File: src/rtl/alu_op_seq_pkg.sv
// Shared types for the add/sub chain and shift-add multiply step sequencer.
package alu_op_pkg;

  typedef enum logic [1:0] {
    ST_IDLE,
    ST_RUN,
    ST_DONE
  } state_e;

  typedef enum logic [1:0] {
    ADD = 2'b00,
    ADC = 2'b01,
    SUB = 2'b10,
    SBC = 2'b11
  } mode_e;

  // Width of step_idx: enough to count the longer of the two sequences, never below 1.
  function automatic int unsigned sw_calc(int unsigned w_words, int unsigned mult_bits);
    int unsigned mx;
    mx = (w_words > mult_bits) ? w_words : mult_bits;
    return (mx <= 2) ? 1 : $clog2(mx);
  endfunction

endpackage

File: src/rtl/alu_op_seq_if.sv
// Request/step bus between a requester (master) and the sequencer (slave).
interface alu_op_seq_if #(
  parameter int unsigned MULT_BITS = 8,
  parameter int unsigned SW        = 3
);

  logic                 start;
  logic                 mult_sel;
  logic [1:0]           mode;
  logic                 cin;
  logic [MULT_BITS-1:0] multiplier;
  logic                 unit_cout;
  logic                 flush;
  logic                 op_out;
  logic                 cout;
  logic                 step_valid;
  logic [SW-1:0]        step_idx;
  logic                 busy;
  logic                 done;
  logic                 carry_flag;

  modport master (
    output start, mult_sel, mode, cin, multiplier, unit_cout, flush,
    input  op_out, cout, step_valid, step_idx, busy, done, carry_flag
  );

  modport slave (
    input  start, mult_sel, mode, cin, multiplier, unit_cout, flush,
    output op_out, cout, step_valid, step_idx, busy, done, carry_flag
  );

endinterface

File: src/rtl/alu_op_seq_carry_dec.sv
// Op-select and carry-in decode for an issued step.
module alu_carry_dec
  import alu_op_pkg::*;
(
  input  logic       mult_sel,
  input  logic [1:0] mode,
  input  logic       cin,
  input  logic       mult_bit,
  output logic       op,
  output logic       carry
);

  always_comb begin
    op    = mult_sel ? mult_bit : mode[1];
    carry = 1'b0;
    if (!mult_sel) begin
      case (mode_e'(mode))
        ADD:     carry = 1'b0;
        ADC:     carry = cin;
        SUB:     carry = 1'b1;
        SBC:     carry = ~cin;
        default: carry = 1'b0;
      endcase
    end
  end

endmodule

File: src/rtl/alu_op_seq.sv
// Sequences a multi-word add/sub chain or a shift-add multiply, one step per cycle,
// driving a registered op/carry pair to an external add/sub unit.
module alu_op_seq
  import alu_op_pkg::*;
#(
  parameter int unsigned W_WORDS   = 4,
  parameter int unsigned MULT_BITS = 8,
  parameter int unsigned SW        = sw_calc(W_WORDS, MULT_BITS)
) (
  input logic         clk,
  input logic         rst_n,
  alu_op_seq_if.slave bus
);

  localparam logic [SW-1:0] LAST_ADD = SW'(W_WORDS - 1);
  localparam logic [SW-1:0] LAST_MUL = SW'(MULT_BITS - 1);

  state_e               state_q, state_d;
  logic                 op_q, op_d;
  logic                 cout_q, cout_d;
  logic                 valid_q, valid_d;
  logic [SW-1:0]        idx_q, idx_d;
  logic                 busy_q, busy_d;
  logic                 done_q, done_d;
  logic                 cf_q, cf_d;
  logic                 msel_q, msel_d;
  logic [1:0]           mode_q, mode_d;
  logic [MULT_BITS-1:0] mult_q, mult_d;

  logic                 in_idle;
  logic                 last_step;
  logic [SW-1:0]        nxt_idx;
  logic                 run_bit;
  logic                 dec_msel;
  logic [1:0]           dec_mode;
  logic                 dec_bit;
  logic                 dec_op;
  logic                 dec_carry;

  assign in_idle   = (state_q == ST_IDLE);
  assign nxt_idx   = idx_q + SW'(1);
  assign last_step = (idx_q == (msel_q ? LAST_MUL : LAST_ADD));

  always_comb begin
    run_bit = 1'b0;
    for (int unsigned i = 0; i < MULT_BITS; i++) begin
      if (SW'(i) == nxt_idx) run_bit = mult_q[i];
    end
  end

  // In IDLE the decoder sees the live request so step 0 can be issued on the start edge;
  // during RUN it sees the latched operands and the next multiplier bit.
  assign dec_msel = in_idle ? bus.mult_sel      : msel_q;
  assign dec_mode = in_idle ? bus.mode          : mode_q;
  assign dec_bit  = in_idle ? bus.multiplier[0] : run_bit;

  alu_carry_dec u_carry_dec (
    .mult_sel (dec_msel),
    .mode     (dec_mode),
    .cin      (bus.cin),
    .mult_bit (dec_bit),
    .op       (dec_op),
    .carry    (dec_carry)
  );

  always_comb begin
    state_d = state_q;
    op_d    = 1'b0;
    cout_d  = 1'b0;
    valid_d = 1'b0;
    idx_d   = '0;
    busy_d  = 1'b0;
    done_d  = 1'b0;
    cf_d    = cf_q;
    msel_d  = msel_q;
    mode_d  = mode_q;
    mult_d  = mult_q;
    if (bus.flush) begin
      state_d = ST_IDLE;
    end else begin
      case (state_q)
        ST_IDLE: begin
          if (bus.start) begin
            state_d = ST_RUN;
            msel_d  = bus.mult_sel;
            mode_d  = bus.mode;
            mult_d  = bus.multiplier;
            op_d    = dec_op;
            cout_d  = dec_carry;
            valid_d = 1'b1;
            busy_d  = 1'b1;
          end
        end
        ST_RUN: begin
          busy_d = 1'b1;
          if (last_step) begin
            state_d = ST_DONE;
            done_d  = 1'b1;
            cf_d    = msel_q ? 1'b0 : bus.unit_cout;
          end else begin
            op_d    = dec_op;
            cout_d  = msel_q ? 1'b0 : bus.unit_cout;
            valid_d = 1'b1;
            idx_d   = nxt_idx;
          end
        end
        ST_DONE: state_d = ST_IDLE;
        default: state_d = ST_IDLE;
      endcase
    end
  end

  always_ff @(posedge clk) begin
    if (!rst_n) begin
      state_q <= ST_IDLE;
      op_q    <= 1'b0;
      cout_q  <= 1'b0;
      valid_q <= 1'b0;
      idx_q   <= '0;
      busy_q  <= 1'b0;
      done_q  <= 1'b0;
      cf_q    <= 1'b0;
      msel_q  <= 1'b0;
      mode_q  <= '0;
      mult_q  <= '0;
    end else begin
      state_q <= state_d;
      op_q    <= op_d;
      cout_q  <= cout_d;
      valid_q <= valid_d;
      idx_q   <= idx_d;
      busy_q  <= busy_d;
      done_q  <= done_d;
      cf_q    <= cf_d;
      msel_q  <= msel_d;
      mode_q  <= mode_d;
      mult_q  <= mult_d;
    end
  end

  assign bus.op_out     = op_q;
  assign bus.cout       = cout_q;
  assign bus.step_valid = valid_q;
  assign bus.step_idx   = idx_q;
  assign bus.busy       = busy_q;
  assign bus.done       = done_q;
  assign bus.carry_flag = cf_q;

endmodule

File: src/flat_wrapper.sv
// flat-port wrapper written by rule: the top's interface ports become plain ports
module alu_op_seq_flat import alu_op_pkg::*;
#(
  parameter int unsigned W_WORDS   = 4,
  parameter int unsigned MULT_BITS = 8,
  parameter int unsigned SW        = sw_calc(W_WORDS, MULT_BITS)
)
  (clk, rst_n, bus_start, bus_mult_sel, bus_mode, bus_cin, bus_multiplier, bus_unit_cout, bus_flush, bus_op_out, bus_cout, bus_step_valid, bus_step_idx, bus_busy, bus_done, bus_carry_flag);
  alu_op_seq_if #(.MULT_BITS(MULT_BITS), .SW(SW)) bus_i ();
  input logic clk;
  input logic rst_n;
  input wire logic [$bits(bus_i.start)-1:0] bus_start;
  input wire logic [$bits(bus_i.mult_sel)-1:0] bus_mult_sel;
  input wire logic [$bits(bus_i.mode)-1:0] bus_mode;
  input wire logic [$bits(bus_i.cin)-1:0] bus_cin;
  input wire logic [$bits(bus_i.multiplier)-1:0] bus_multiplier;
  input wire logic [$bits(bus_i.unit_cout)-1:0] bus_unit_cout;
  input wire logic [$bits(bus_i.flush)-1:0] bus_flush;
  output wire logic [$bits(bus_i.op_out)-1:0] bus_op_out;
  output wire logic [$bits(bus_i.cout)-1:0] bus_cout;
  output wire logic [$bits(bus_i.step_valid)-1:0] bus_step_valid;
  output wire logic [$bits(bus_i.step_idx)-1:0] bus_step_idx;
  output wire logic [$bits(bus_i.busy)-1:0] bus_busy;
  output wire logic [$bits(bus_i.done)-1:0] bus_done;
  output wire logic [$bits(bus_i.carry_flag)-1:0] bus_carry_flag;
  assign bus_i.start = bus_start;
  assign bus_i.mult_sel = bus_mult_sel;
  assign bus_i.mode = bus_mode;
  assign bus_i.cin = bus_cin;
  assign bus_i.multiplier = bus_multiplier;
  assign bus_i.unit_cout = bus_unit_cout;
  assign bus_i.flush = bus_flush;
  assign bus_op_out = bus_i.op_out;
  assign bus_cout = bus_i.cout;
  assign bus_step_valid = bus_i.step_valid;
  assign bus_step_idx = bus_i.step_idx;
  assign bus_busy = bus_i.busy;
  assign bus_done = bus_i.done;
  assign bus_carry_flag = bus_i.carry_flag;
  alu_op_seq #(.W_WORDS(W_WORDS), .MULT_BITS(MULT_BITS), .SW(SW)) u_core (.clk(clk), .rst_n(rst_n), .bus(bus_i));
endmodule
File: config.mk
export PLATFORM = ihp-sg13g2
export DESIGN_NAME = alu_op_seq_flat
export DESIGN_NICKNAME = d
export VERILOG_FILES = /design/src/rtl/alu_op_seq_pkg.sv /design/src/rtl/alu_op_seq_if.sv /design/src/rtl/alu_op_seq_carry_dec.sv /design/src/rtl/alu_op_seq.sv /design/src/flat_wrapper.sv
export SDC_FILE = /design/constraint.sdc
export NUM_CORES = 1
export LEC_CHECK = 0
export BUFFER_PORTS_ARGS = -buffer_cell sg13g2_buf_4
export CAP_MARGIN = 20
export CORE_MARGIN = 30
export CORE_UTILIZATION = 30
export DETAILED_ROUTE_END_ITERATION = 7
export PLACE_DENSITY = 0.62
export SYNTH_ARGS = -nofsm -noshare
export SYNTH_HDL_FRONTEND = slang
export SYNTH_SLANG_ARGS = --single-unit
File: constraint.sdc
create_clock -name clk -period 0.9 [get_ports clk]
set_input_delay 0.18 -clock clk [delete_from_list [all_inputs] [get_ports clk]]
set_output_delay 0.18 -clock clk [all_outputs]
set_load 0.02 [all_outputs]
Word level (Yosys, flattened, before mapping)
Cells that the tools add are included.

storage, ports and cells
  register bits after elaboration = 22
  latch bits = 0
  memory bits (writable) = 0
  bits in read-only memories = 0
  input bits = 17
  output and inout bits = 9
  logic and storage cells = 69
  memories kept = 0

cells by class
  add/sub/neg operators = 1
  $mul = 0
  divide/modulo/power cells = 0
  $lt $le $gt $ge = 0
  equality and inequality tests = 14
  shifts and indexed selects = 0
  multiplexer cells = 30
  bitwise operators = 4
  reductions and logical operators = 9

operators with widths
  cell                                           count
  2-to-1 mux 1 bit                               20
  == test 3 bit, first input constant            4
  case mux 1 bit (2 select lines)                4
  == test 2 x 3 -> 1 bit, first input constant   2
  2-to-1 mux 2 bit                               3
  AND reduction 3 bit                            2
  == test 2 x 1 -> 1 bit, second input constant  2
  == test 2 bit, second input constant           2
  logical NOT 2 bit                              2
  NOT 1 bit                                      4
  case mux 1 bit (4 select lines)                1
  case mux 2 bit (2 select lines)                1
  OR reduction 4 bit                             1
  adder 3 x 1 -> 3 bit, second input constant    1
  == test 1 x 3 -> 1 bit, first input constant   1
  == test 3 bit                                  1
  logical NOT 3 bit                              1
  2-to-1 mux 3 bit                               1
  OR reduction 3 bit                             1
  != test 2 x 1 -> 1 bit, second input constant  1
  != test 2 bit, second input constant           1
  AND reduction 2 bit                            1
  OR reduction 2 bit                             1

Depth between registers and ports, before layout
Gate-level depths: netlist of run 1.

  depth after elaboration = 14
  gate-level depth with buffers = 5
  mapped depth without buffers = 4

Hierarchy
From an unflattened synthesis of run 1, not the netlist that was laid out.

second synthesis, totals
  cells, all modules = 100
  area total of the unflattened synthesis = 1970.4 um^2

modules (own cells, without submodules)
  module         times used  cells each  area an instance (um^2)
  alu_op_seq     1           95          1908.7
  alu_carry_dec  1           5           61.7

Worst setup path after synthesis of run 1
No wires, ideal clock.

  path kind = flip-flop to flip-flop
  start = register u_core.idx_q[2], in the netlist u_core.bus.step_idx[2]
  end = register u_core.op_q, in the netlist u_core.bus.op_out
  setup time = 0.123 ns
  arrival = 0.799 ns
  data required time = 0.777 ns
  setup slack = -0.022 ns
  cell stages (with the launch flop) = 6
  path buffers = 1
  cell sequence = dfrbpq_1 buf_2 xor2_1 nor3_2 or4_1 a21oi_1

between the ends
  longest elaborated chain between the ends = 14
  elaborated cells between the ends (all ways) = 23

RTL lines
  item                                 line                                text
  from (decl)                          alu_op_seq.sv:22                    logic [SW-1:0] idx_q, idx_d;
  from (signal assigned)               alu_op_seq.sv:131                   idx_q <= idx_d;
  adder 3 x 1 -> 3 bit                 alu_op_seq.sv:41                    assign nxt_idx = idx_q + SW'(1);
  logical NOT 3 bit                    alu_op_seq.sv:47                    if (SW'(i) == nxt_idx) run_bit = mult_q[i];
  2-to-1 mux 1 bit (8 in a row)        alu_op_seq.sv:47
  2-to-1 mux 1 bit                     alu_op_seq.sv:55                    assign dec_bit = in_idle ? bus.multiplier[0] : run_bit;
  2-to-1 mux 1 bit                     alu_op_seq_carry_dec.sv:14          op = mult_sel ? mult_bit : mode[1];
  2-to-1 mux 1 bit (on tied branches)  alu_op_seq.sv:96, alu_op_seq.sv:83
  case mux 1 bit (2 select lines) (*)  alu_op_seq.sv:81                    case (state_q)
  to (signal assigned)                 alu_op_seq.sv:128                   op_q <= op_d;
  to (decl)                            alu_op_seq.sv:19                    logic op_q, op_d;

Every way passes the cells marked *; elsewhere a longest branch is shown, timed or not.
A chain may end at the register's enable or synchronous reset.

Worst setup path after layout of run 1
  start = register u_core.state_q[0]
  end = register u_core.mode_q[1]

between the ends
  longest elaborated chain between the ends = 2

RTL lines
  item                           line               text
  from (decl)                    alu_op_seq.sv:18   state_e state_q, state_d;
  from (signal assigned)         alu_op_seq.sv:127  state_q <= state_d;
  logical NOT 2 bit              alu_op_seq.sv:81
  AND reduction 3 bit (no line)  --
  to (signal assigned)           alu_op_seq.sv:136  mode_q <= mode_d;
  to (decl)                      alu_op_seq.sv:27   logic [1:0] mode_q, mode_d;

Every way passes these cells.

==> results of run 1 <==
power by group:
part / switching [uW] / total, uW / internal (uW)
registers: 10.1 / 1370 / 1360
clock network: 213 / 425 / 211
logic: 72.2 / 184 / 112
timing repair:
action | CTS | global route
pin swaps | 1 | 3
setup endpoints to repair | 5 | 13
resized for setup | 1 | 6
setup buffers | 1 | 0
worst paths after layout:
| check | startpoint | end | slack, ns |
|---|---|---|---|
| setup / recovery | u_core.state_q[0] | u_core.mode_q[1] | 0.04 |
| hold / removal | rst_n | u_core.bus.carry_flag | 0.15 |
| setup reg to reg | u_core.state_q[0] | u_core.mode_q[1] | 0.04 |
| hold reg to reg | u_core.bus.carry_flag | u_core.bus.carry_flag | 0.36 |
final cells by class:
type,count,area share
inverters,7,0.01388
clock buffers,5,0.02644
clock inverters,2,0.003966
repair buffers,43,0.1983
multi-input cells,73,0.3054
flip-flops and latches,22,0.3939
tie cells,22,0.05816
cell families after synthesis:
| kind of cell | synth area share |
|---|---|
| other cells | 0.003650 |
| xor+xnor | 0.01460 |
| simple gates | 0.2226 |
| mux | 0.1378 |
| buf+inv | 0.03467 |
| compound gates | 0.04471 |
| flops | 0.5420 |
metrics by stage:
step                      hold slack [ns]  worst slack [ns]  power [uW]  std cells    util
final                              0.1501           0.03992        1978        174  0.4263
after global placement             0.3392        -0.0009445        1554        166  0.4049
after detailed placement           0.3454         -0.005501        1557        166  0.4049
after CTS                          0.1430          0.006388        1985        174  0.4215
after floorplan                    0.2594          0.002061        1479        127       -
after global routing               0.1541          -0.01987        2040        174  0.4263
registers in the layout, indices dropped and copies added (netlist names):
signal,flops
u_core.msel_q,1
u_core.bus.step_valid,1
u_core.state_q,2
u_core.bus.op_out,1
u_core.mode_q,2
u_core.bus.step_idx,3
u_core.bus.carry_flag,1
u_core.bus.busy,1
u_core.mult_q,8
u_core.bus.done,1
u_core.bus.cout,1
worst max-delay path, cell delays in order (launching register included):
cell and delay, ns:
dfrbpq_1 0.19, nor2_2 0.07, nand3b_1 0.09, buf_4 0.10, buf_2 0.08, mux2_1 0.13, and2_1 0.09
per-layer routing:
metal,vias up,wire [um],GRT usage,part of all wire
Metal4,0,63,0,0.017
Metal3,14,1414,0.03718,0.37
Metal1,488,-,-,-
Metal5,-,0,0,0
Metal2,371,2316,0.07550,0.61
cell usage in the layout, fill, tap and decap left out, drive strengths merged:
cell type,count
mux2,13
and2,15
nand2b,2
a21oi,5
a21o,2
nor2,8
nand3b,1
or2,4
mux4,1
or4,1
nor2b,4
buf,48
o21ai,2
nand2,3
nor3,4
nand3,4
dfrbpq,22
xnor2,1
inv,9
tiehi,22
nand4,2
xor2,1
==> run metrics, run 1 <==
type of the worst setup path=flip-flop to flip-flop; total grt overflow=0; largest net degree at the start of global routing=9; cells on worst reg2reg path=6; number of synthesized register bits=22; CP max FO=3; Reg area=1081 sq um; gp weighted congestion=0.4684; Post-Synthesis Cells=106; H-Tree Depth=2; fmax=1163 MHz; # IOs=26; kind of start point of the critical path=flip-flop; Root Buffer=buf_4; Clock Skew=0.005483 ns; WL final=3794 um; DP HPWL=3222 um; vias in the first global route=916; Hold-fix buffers, CTS=0; Critical Path Sink Type=flip-flop; Placeable Area=6439 sq um; Final ANT Viol Nets=0; maximum vdd drop=6.480 mV; DR iter-0 viols=44; top cells by area, synth=dfrbpq_1 (54%), mux2_1 (12%), and2_1 (6.8%), a21oi_1 (2.3%), nor2_1 (2.2%); wire length of the first global-routing pass=5774 um; Final Hold Viols=0; GRT Util Overall=0.02706; Unique masters post-synth=26; clk sink count=22; Relative slew margins=0.9409; initial antenna violation count=0; register area share after synthesis=0.5420; synthesized area=1989 sq um; Pleak=0.2454 uW; Arr. time, crit path=0.94 ns; RSZ-0062 raised after global routing=true; min Tclk post-route=0.8601 ns; Post-synth top flop=dfrbpq_1; DRT Pass-1 Iters=4; area of the multi-input gates=838.3 sq um; Tap Count=0; commonest cells in the netlist=dfrbpq_1 (22), and2_1 (15), mux2_1 (13), inv_1 (7), nor2_1 (6); Via density=5.017; outcome=finished clean; cell type with the largest total area after synthesis=dfrbpq_1; drt drc=0; IO Port Bufs=25; data required time at the worst endpoint=0.98 ns; Hold Path Stages=3; yosys warns=1; Final Cycle Share=0.9556; worst-margin pin slew=0.1481 ns; die width=141.4 um; Area growth syn-to-layout=38.05%; CTS tree=built; die height=141.4 um; Max Root-Sink Buffers=2; setup_tns=0 ns; Hold Crit Class=input port to flip-flop; Filler Cell Count=406; total die area=20000 sq um; Post-Syn Area per Cell=18.76 sq um; max-fanout violation count=0; max cap viols=0; Yosys top cell area share=0.5420; Post-DP Area=2607 sq um; TritonCTS buffer count=5; Routed wire per std cell=21.80 um; share of cells above drive strength 1=0.2356; nets@finish=191; initial core utilization=0.3088; DR vias=873; row count=21; Setup violations, final=0; Skew-Pair Late Insertion Delay=0.19 ns; clock slew at reported path FFs=0.04 ns; # diodes=0; power per cell area=720.5 nW/um^2; most frequent cell after synthesis=dfrbpq_1; max-slew violations=0; final instance area=2745 sq um
No activity file was read; power rests on OpenSTA's default activity.
==> inputs of run 2 (changes only) <==
--- a/config.mk
+++ b/config.mk
@@ -10,7 +10,7 @@
 export CORE_MARGIN = 30
 export CORE_UTILIZATION = 30
 export DETAILED_ROUTE_END_ITERATION = 7
-export PLACE_DENSITY = 0.62
+export PLACE_DENSITY = 0.6
 export SYNTH_ARGS = -nofsm -noshare
 export SYNTH_HDL_FRONTEND = slang
 export SYNTH_SLANG_ARGS = --single-unit
==> constraint.sdc (replaced) <==
create_clock -name clk -period 0.85 [get_ports clk]
set_input_delay 0.17 -clock clk [delete_from_list [all_inputs] [get_ports clk]]
set_output_delay 0.17 -clock clk [all_outputs]
set_load 0.02 [all_outputs]
==> run metrics, run 2 (synthesis gave the netlist of run 1 again) <==
gp weighted congestion=0.4704 (+0.43%); DR vias=883 (+1.1%); CP max-delay cell=dfrbpq_2; Final ANT Viol Nets=0 (unchanged); min Tclk post-route=0.8772 ns (+0.01714 ns); nets@finish=196 (+2.6%); Final Cycle Share=1.032 (+0.07638); slack of the critical path=-0.02723 ns (-0.06714 ns); max reg flops=8 (unchanged); GRT Util Overall=0.02736 (+0.0003013); critical path's top delay family=simple AND/OR/NAND/NOR gates; Skew-Pair Late Insertion Delay=0.19 ns (about the same); max incr delay on CP=0.20 ns (about the same); Routed wire per std cell=21.89 um (+0.41%); Critical Path Sink Type=flip-flop; total die area=20000 sq um (unchanged); clock slew at reported path FFs=0.05 ns (about the same); reg-to-reg startpoint=u_core.state_q[1]; Via density=4.906 (-2.2%); Arr. time, crit path=0.95 ns (about the same); Setup violations, final=8 (+8); # diodes=0 (unchanged); setup_tns=-0.1160 ns (-0.1160 ns); initial core utilization=0.3088 (unchanged); register with the most flip-flops=u_core.mult_q; CP Depth=5 (-1); critical path launch point=u_core.state_q[1]; Placeable Area=6439 sq um (unchanged); Hold-fix buffers, CTS=0 (unchanged); CP Cell Sequence=nor2_2, nand3b_1, buf_4, mux2_1, and2_1; die height=141.4 um (unchanged); drt drc=0 (unchanged); Tap Count=0 (unchanged); Pleak=0.2433 uW (-0.86%); max-slew violations=0 (unchanged); worst-margin pin slew=0.1581 ns (+0.01007 ns); IO Port Bufs=25 (unchanged); outcome=finished, violations left; Critical Path Sink=u_core.mult_q[6]; kind of start point of the critical path=flip-flop; die width=141.4 um (unchanged); max cap viols=0 (unchanged); Hold Crit Class=input port to flip-flop; Root Buffer=buf_4; share of cells above drive strength 1=0.2778 (+0.04215); DP HPWL=3238 um (+0.50%); fmax=1140 MHz (-2.0%); most common cell after layout, fill and taps aside=buf_4; data required time at the worst endpoint=0.92 ns (-0.06 ns); final non-filler cell total=180 (+3.4%); largest net degree at the start of global routing=9 (unchanged); cells on worst reg2reg path=5 (-1); wire length of the first global-routing pass=5875 um (+1.7%); Clock Skew=0.006828 ns (+0.001344 ns); RR Endpoint=u_core.mult_q[6]; row count=21 (unchanged); H-Tree Depth=2 (unchanged); Max Root-Sink Buffers=2 (unchanged); vias in the first global route=899 (-1.9%); Placed Cells incl. Taps=168 (+1.2%); Relative slew margins=0.9369 (-0.004017); initial antenna violation count=0 (unchanged); Post-DP Area=2631 sq um (+0.90%); # IOs=26 (unchanged); RSZ-0062 raised after global routing=true; Final Hold Viols=0 (unchanged); DRT Pass-1 Iters=4 (unchanged); failing checks=negative setup slack; power per cell area=761.5 nW/um^2 (+5.7%); Worst Path Buf+Inv=1 (-1); final instance area=2774 sq um (+1.1%); clk sink count=22 (unchanged); CP max FO=8 (+5); max-fanout violation count=0 (unchanged); WL final=3941 um (+3.9%); type of the worst setup path=flip-flop to flip-flop; TritonCTS buffer count=5 (unchanged); DR iter-0 viols=46 (+4.5%); Register-to-Register Setup Slack=-0.03 ns (-0.07 ns); most frequent cells in the layout=buf_4 (31), tiehi (22), dfrbpq_1 (17); Area growth syn-to-layout=39.51%; CTS tree=built; maximum vdd drop=3.509 mV (-46%); total grt overflow=0 (unchanged)
[run 2: cell types whose count changed in the layout (fill, tap and decap cells not counted)]
cell      delta
buf_16       -1
dfrbpq_1     -3
buf_1        +2
nor2_2       +1
a21oi_2      +1
a21oi_1      -1
nor2_1       -1
buf_2        +5
dfrbpq_2     +3
[run 2: repair_timing]
item                       4_1_cts  5_1_grt
setup buffers                    0        4
pin swaps                        1       10
resized for setup                4        6
setup endpoints to repair       13       17
[run 2: per-stage QoR]
step | hold slack [ns] | total power [uW] | utilization | setup slack [ns]
final | 0.1371 | 2113 | 0.4308 | -0.02723
after global routing | 0.1295 | 2185 | 0.4308 | -0.06973
after CTS | 0.1292 | 2122 | 0.4238 | -0.03717
after detailed placement | 0.3354 | 1653 | 0.4086 | -0.02150
after global placement | 0.3300 | 1650 | 0.4086 | -0.01787
after floorplan | 0.2494 | 1571 | - | -0.03519
[run 2: report_power, final]
part,internal [uW],switching (uW)
combinational,113,76.6
clock,237,235
sequential,1440,11.0
total,1790,323
[run 2: metal layers]
layer / global-route usage / vias to the layer above / wire length [um]
Metal1: - / 499 / -
Metal3: 0.03878 / 8 / 1512
Metal4: 0 / 0 / 58
Metal2: 0.07481 / 376 / 2370
Metal5: 0 / - / 0
[run 2: layout make-up]
class | count | area, sq um
Multi-Input combinational cell | 73 | 847.3
Clock buffer | 6 | 79.83
Fill cell | 404 | 3665
Inverter | 7 | 38.10
Sequential cell | 22 | 1087
Clock inverter | 2 | 10.89
Tie cell | 22 | 159.7
Timing Repair Buffer | 48 | 551.6
[run 2: tightest hold or removal path, delay by kind of cell]
family / cells / cell delay, ns
AOI/OAI and AO/OA: 1 / 0.03
buffers and inverters: 2 / 0.10
[run 2: how the worst min path moves through the flow]
stage | slack [ns] | from | end | cells after the start
floorplan | 0.25 | rst_n | u_core.bus.carry_flag | 2
global placement | 0.33 | rst_n | u_core.bus.carry_flag | 3
detailed placement | 0.34 | rst_n | u_core.bus.carry_flag | 3
CTS | 0.13 | rst_n | u_core.bus.carry_flag | 3
global route | 0.13 | rst_n | u_core.bus.carry_flag | 3
finish | 0.14 | rst_n | u_core.bus.carry_flag | 3
==> inputs of run 3 (changes only) <==
--- a/config.mk
+++ b/config.mk
@@ -10,7 +10,7 @@
 export CORE_MARGIN = 30
 export CORE_UTILIZATION = 30
 export DETAILED_ROUTE_END_ITERATION = 7
-export PLACE_DENSITY = 0.6
+export PLACE_DENSITY = 0.62
 export SYNTH_ARGS = -nofsm -noshare
 export SYNTH_HDL_FRONTEND = slang
 export SYNTH_SLANG_ARGS = --single-unit
==> constraint.sdc (replaced) <==
create_clock -name clk -period 0.8 [get_ports clk]
set_input_delay 0.16 -clock clk [delete_from_list [all_inputs] [get_ports clk]]
set_output_delay 0.16 -clock clk [all_outputs]
set_load 0.02 [all_outputs]
==> run metrics, run 3 (synthesis gave the netlist of run 1 again) <==
outcome=finished, violations left; failing checks=negative setup slack; Tap Count=0 (unchanged); cells on worst reg2reg path=5 (unchanged); IO Port Bufs=25 (unchanged); DP HPWL=3189 um (-1.5%); RR Endpoint=u_core.mult_q[3]; hold_ws=0.1235 ns (-0.01357 ns); die height=141.4 um (unchanged); drt drc=0 (unchanged); vias in the first global route=939 (+4.4%); max-fanout violation count=0 (unchanged); most common cell after layout, fill and taps aside=buf_4; Area growth syn-to-layout=42.70%; die width=141.4 um (unchanged); min-delay src=rst_n; nets@finish=199 (+1.5%); Skew-Pair Late Insertion Delay=0.19 ns (about the same); max-slew violations=0 (unchanged); DR vias=867 (-1.8%); TritonCTS buffer count=5 (unchanged); final instance area=2838 sq um (+2.3%); DRT Pass-1 Iters=4 (unchanged); Root Buffer=buf_4; GR Util Metal2=0.07756 (+0.002745); Routed wire per std cell=21.26 um (-2.9%); max cap viols=0 (unchanged); CP max FO=8 (unchanged); wire length of the first global-routing pass=6012 um (+2.3%); kind of start point of the critical path=flip-flop; Critical Path Sink Type=flip-flop; Pleak=0.2398 uW (-1.4%); Place WS=-0.09328 ns (-0.07179 ns); Relative slew margins=0.9210 (-0.01596); register with the most flip-flops=u_core.mult_q; initial antenna violation count=0 (unchanged); Final Hold Viols=0 (unchanged); Setup violations, final=18 (+10); H-Tree Depth=2 (unchanged); Clock Skew=0.007365 ns (+0.0005378 ns); Metal4 usage=0 (unchanged); CP Cell Sequence=nor2_2, nand3b_1, buf_8, mux2_1, and2_1; maximum vdd drop=7.389 mV (+110%); Pwr Total=2255 uW (+6.8%); busiest grt layer=Metal2; Max Root-Sink Buffers=2 (unchanged); Hold Crit Class=input port to flip-flop; Post-DP Area=2645 sq um (+0.55%); reg-to-reg startpoint=u_core.state_q[1]; fmax=1125 MHz (-1.3%); CTS tree=built; CP max-delay cell=dfrbpq_1; max incr delay on CP=0.19 ns (about the same); clock slew at reported path FFs=0.05 ns (about the same); total die area=20000 sq um (unchanged); GRT Util Overall=0.02837 (+0.001004); power per cell area=794.8 nW/um^2 (+4.4%); critical path launch point=u_core.state_q[1]; Register-to-Register Setup Slack=-0.09 ns (-0.06 ns); row count=21 (unchanged); clk sink count=22 (unchanged); largest net degree at the start of global routing=9 (unchanged); Hold Path Stages=3 (unchanged); max reg flops=8 (unchanged); share of cells above drive strength 1=0.3005 (+0.02277); gp weighted congestion=0.4812 (+2.3%); Via density=4.738 (-3.4%); data required time at the worst endpoint=0.88 ns (-0.04 ns); # diodes=0 (unchanged); DR iter-0 viols=21 (-54%); initial core utilization=0.3088 (unchanged); worst-margin pin slew=0.1982 ns (+0.04002 ns); most frequent cells in the layout=buf_4 (30), tiehi (22), dfrbpq_1 (18); slack of the critical path=-0.08878 ns (-0.06155 ns); # IOs=26 (unchanged); Placeable Area=6439 sq um (unchanged); Final Cycle Share=1.111 (+0.07894); type of the worst setup path=flip-flop to flip-flop; Final ANT Viol Nets=0 (unchanged); Metal3 Resource Use GR=0.04020 (+0.001423); min Tclk post-route=0.8888 ns (+0.01155 ns); total grt overflow=0 (unchanged); Arr. time, crit path=0.97 ns (+0.02 ns); WL final=3891 um (-1.3%); RSZ-0062 raised after global routing=true; Worst Hold Endpoint=u_core.bus.carry_flag
run 3: cell types whose count changed in the layout (fill, tap and decap cells not counted):
cell / delta
and2_1: -1
and2_2: +1
inv_4: +1
buf_4: -1
nor2_1: -3
buf_8: +2
inv_1: -1
nor2_2: +3
dfrbpq_1: +1
buf_1: +2
dfrbpq_2: -1
run 3: layout make-up:
class                      count  area [sq um]
fill                         403          3602
sequential                    22          1085
multi-input combinational     73         860.0
timing repair buffer          51         598.8
tie                           22         159.7
clock buffer                   6         79.83
inverter                       7         43.55
clock inverter                 2         10.89
run 3: report_power, final:
part,internal (uW),switching (uW)
clock network,252,249
logic,129,84.0
registers,1530,11.6
total,1910,345
run 3: critical path, delay by kind of cell (launching register included):
kind | cells | cell delay, ns
buffers and inverters | 1 | 0.14
multiplexers | 1 | 0.14
flip-flops | 1 | 0.19
AND/OR/NAND/NOR | 3 | 0.31
run 3: worst max-delay path by stage:
stage | end | slack, ns | cells after the start
3_5_place_dp | u_core.mult_q[3] | -0.09 | 5
3_3_place_gp | u_core.mult_q[3] | -0.08 | 5
2_1_floorplan | u_core.mult_q[2] | -0.09 | 5
4_1_cts | u_core.mult_q[3] | -0.11 | 5
5_1_grt | u_core.mult_q[5] | -0.15 | 5
6_report | u_core.mult_q[3] | -0.09 | 5
run 3: routing by layer:
metal   share of wire  wire length, um
Metal4          0.015               57
Metal2           0.61             2379
Metal5              0                0
Metal3           0.37             1454
run 3: repair_timing:
| action | CTS | global route |
|---|---|---|
| hold buffers | 0 | 0 |
| pin swaps | 11 | 10 |
| hold endpoints to repair | 0 | 0 |
| setup endpoints to repair | 21 | 22 |
| gates resized for setup | 10 | 8 |
| setup buffers | 3 | 5 |
run 3: stage by stage:
step	utilization	TNS, ns	cells
global route	0.4407	-2.218	183
detailed placement	0.4108	-1.062	170
global placement	0.4108	-0.8860	170
finish	0.4407	-1.171	183
floorplan	-	-0.9399	127
CTS	0.4336	-1.385	181
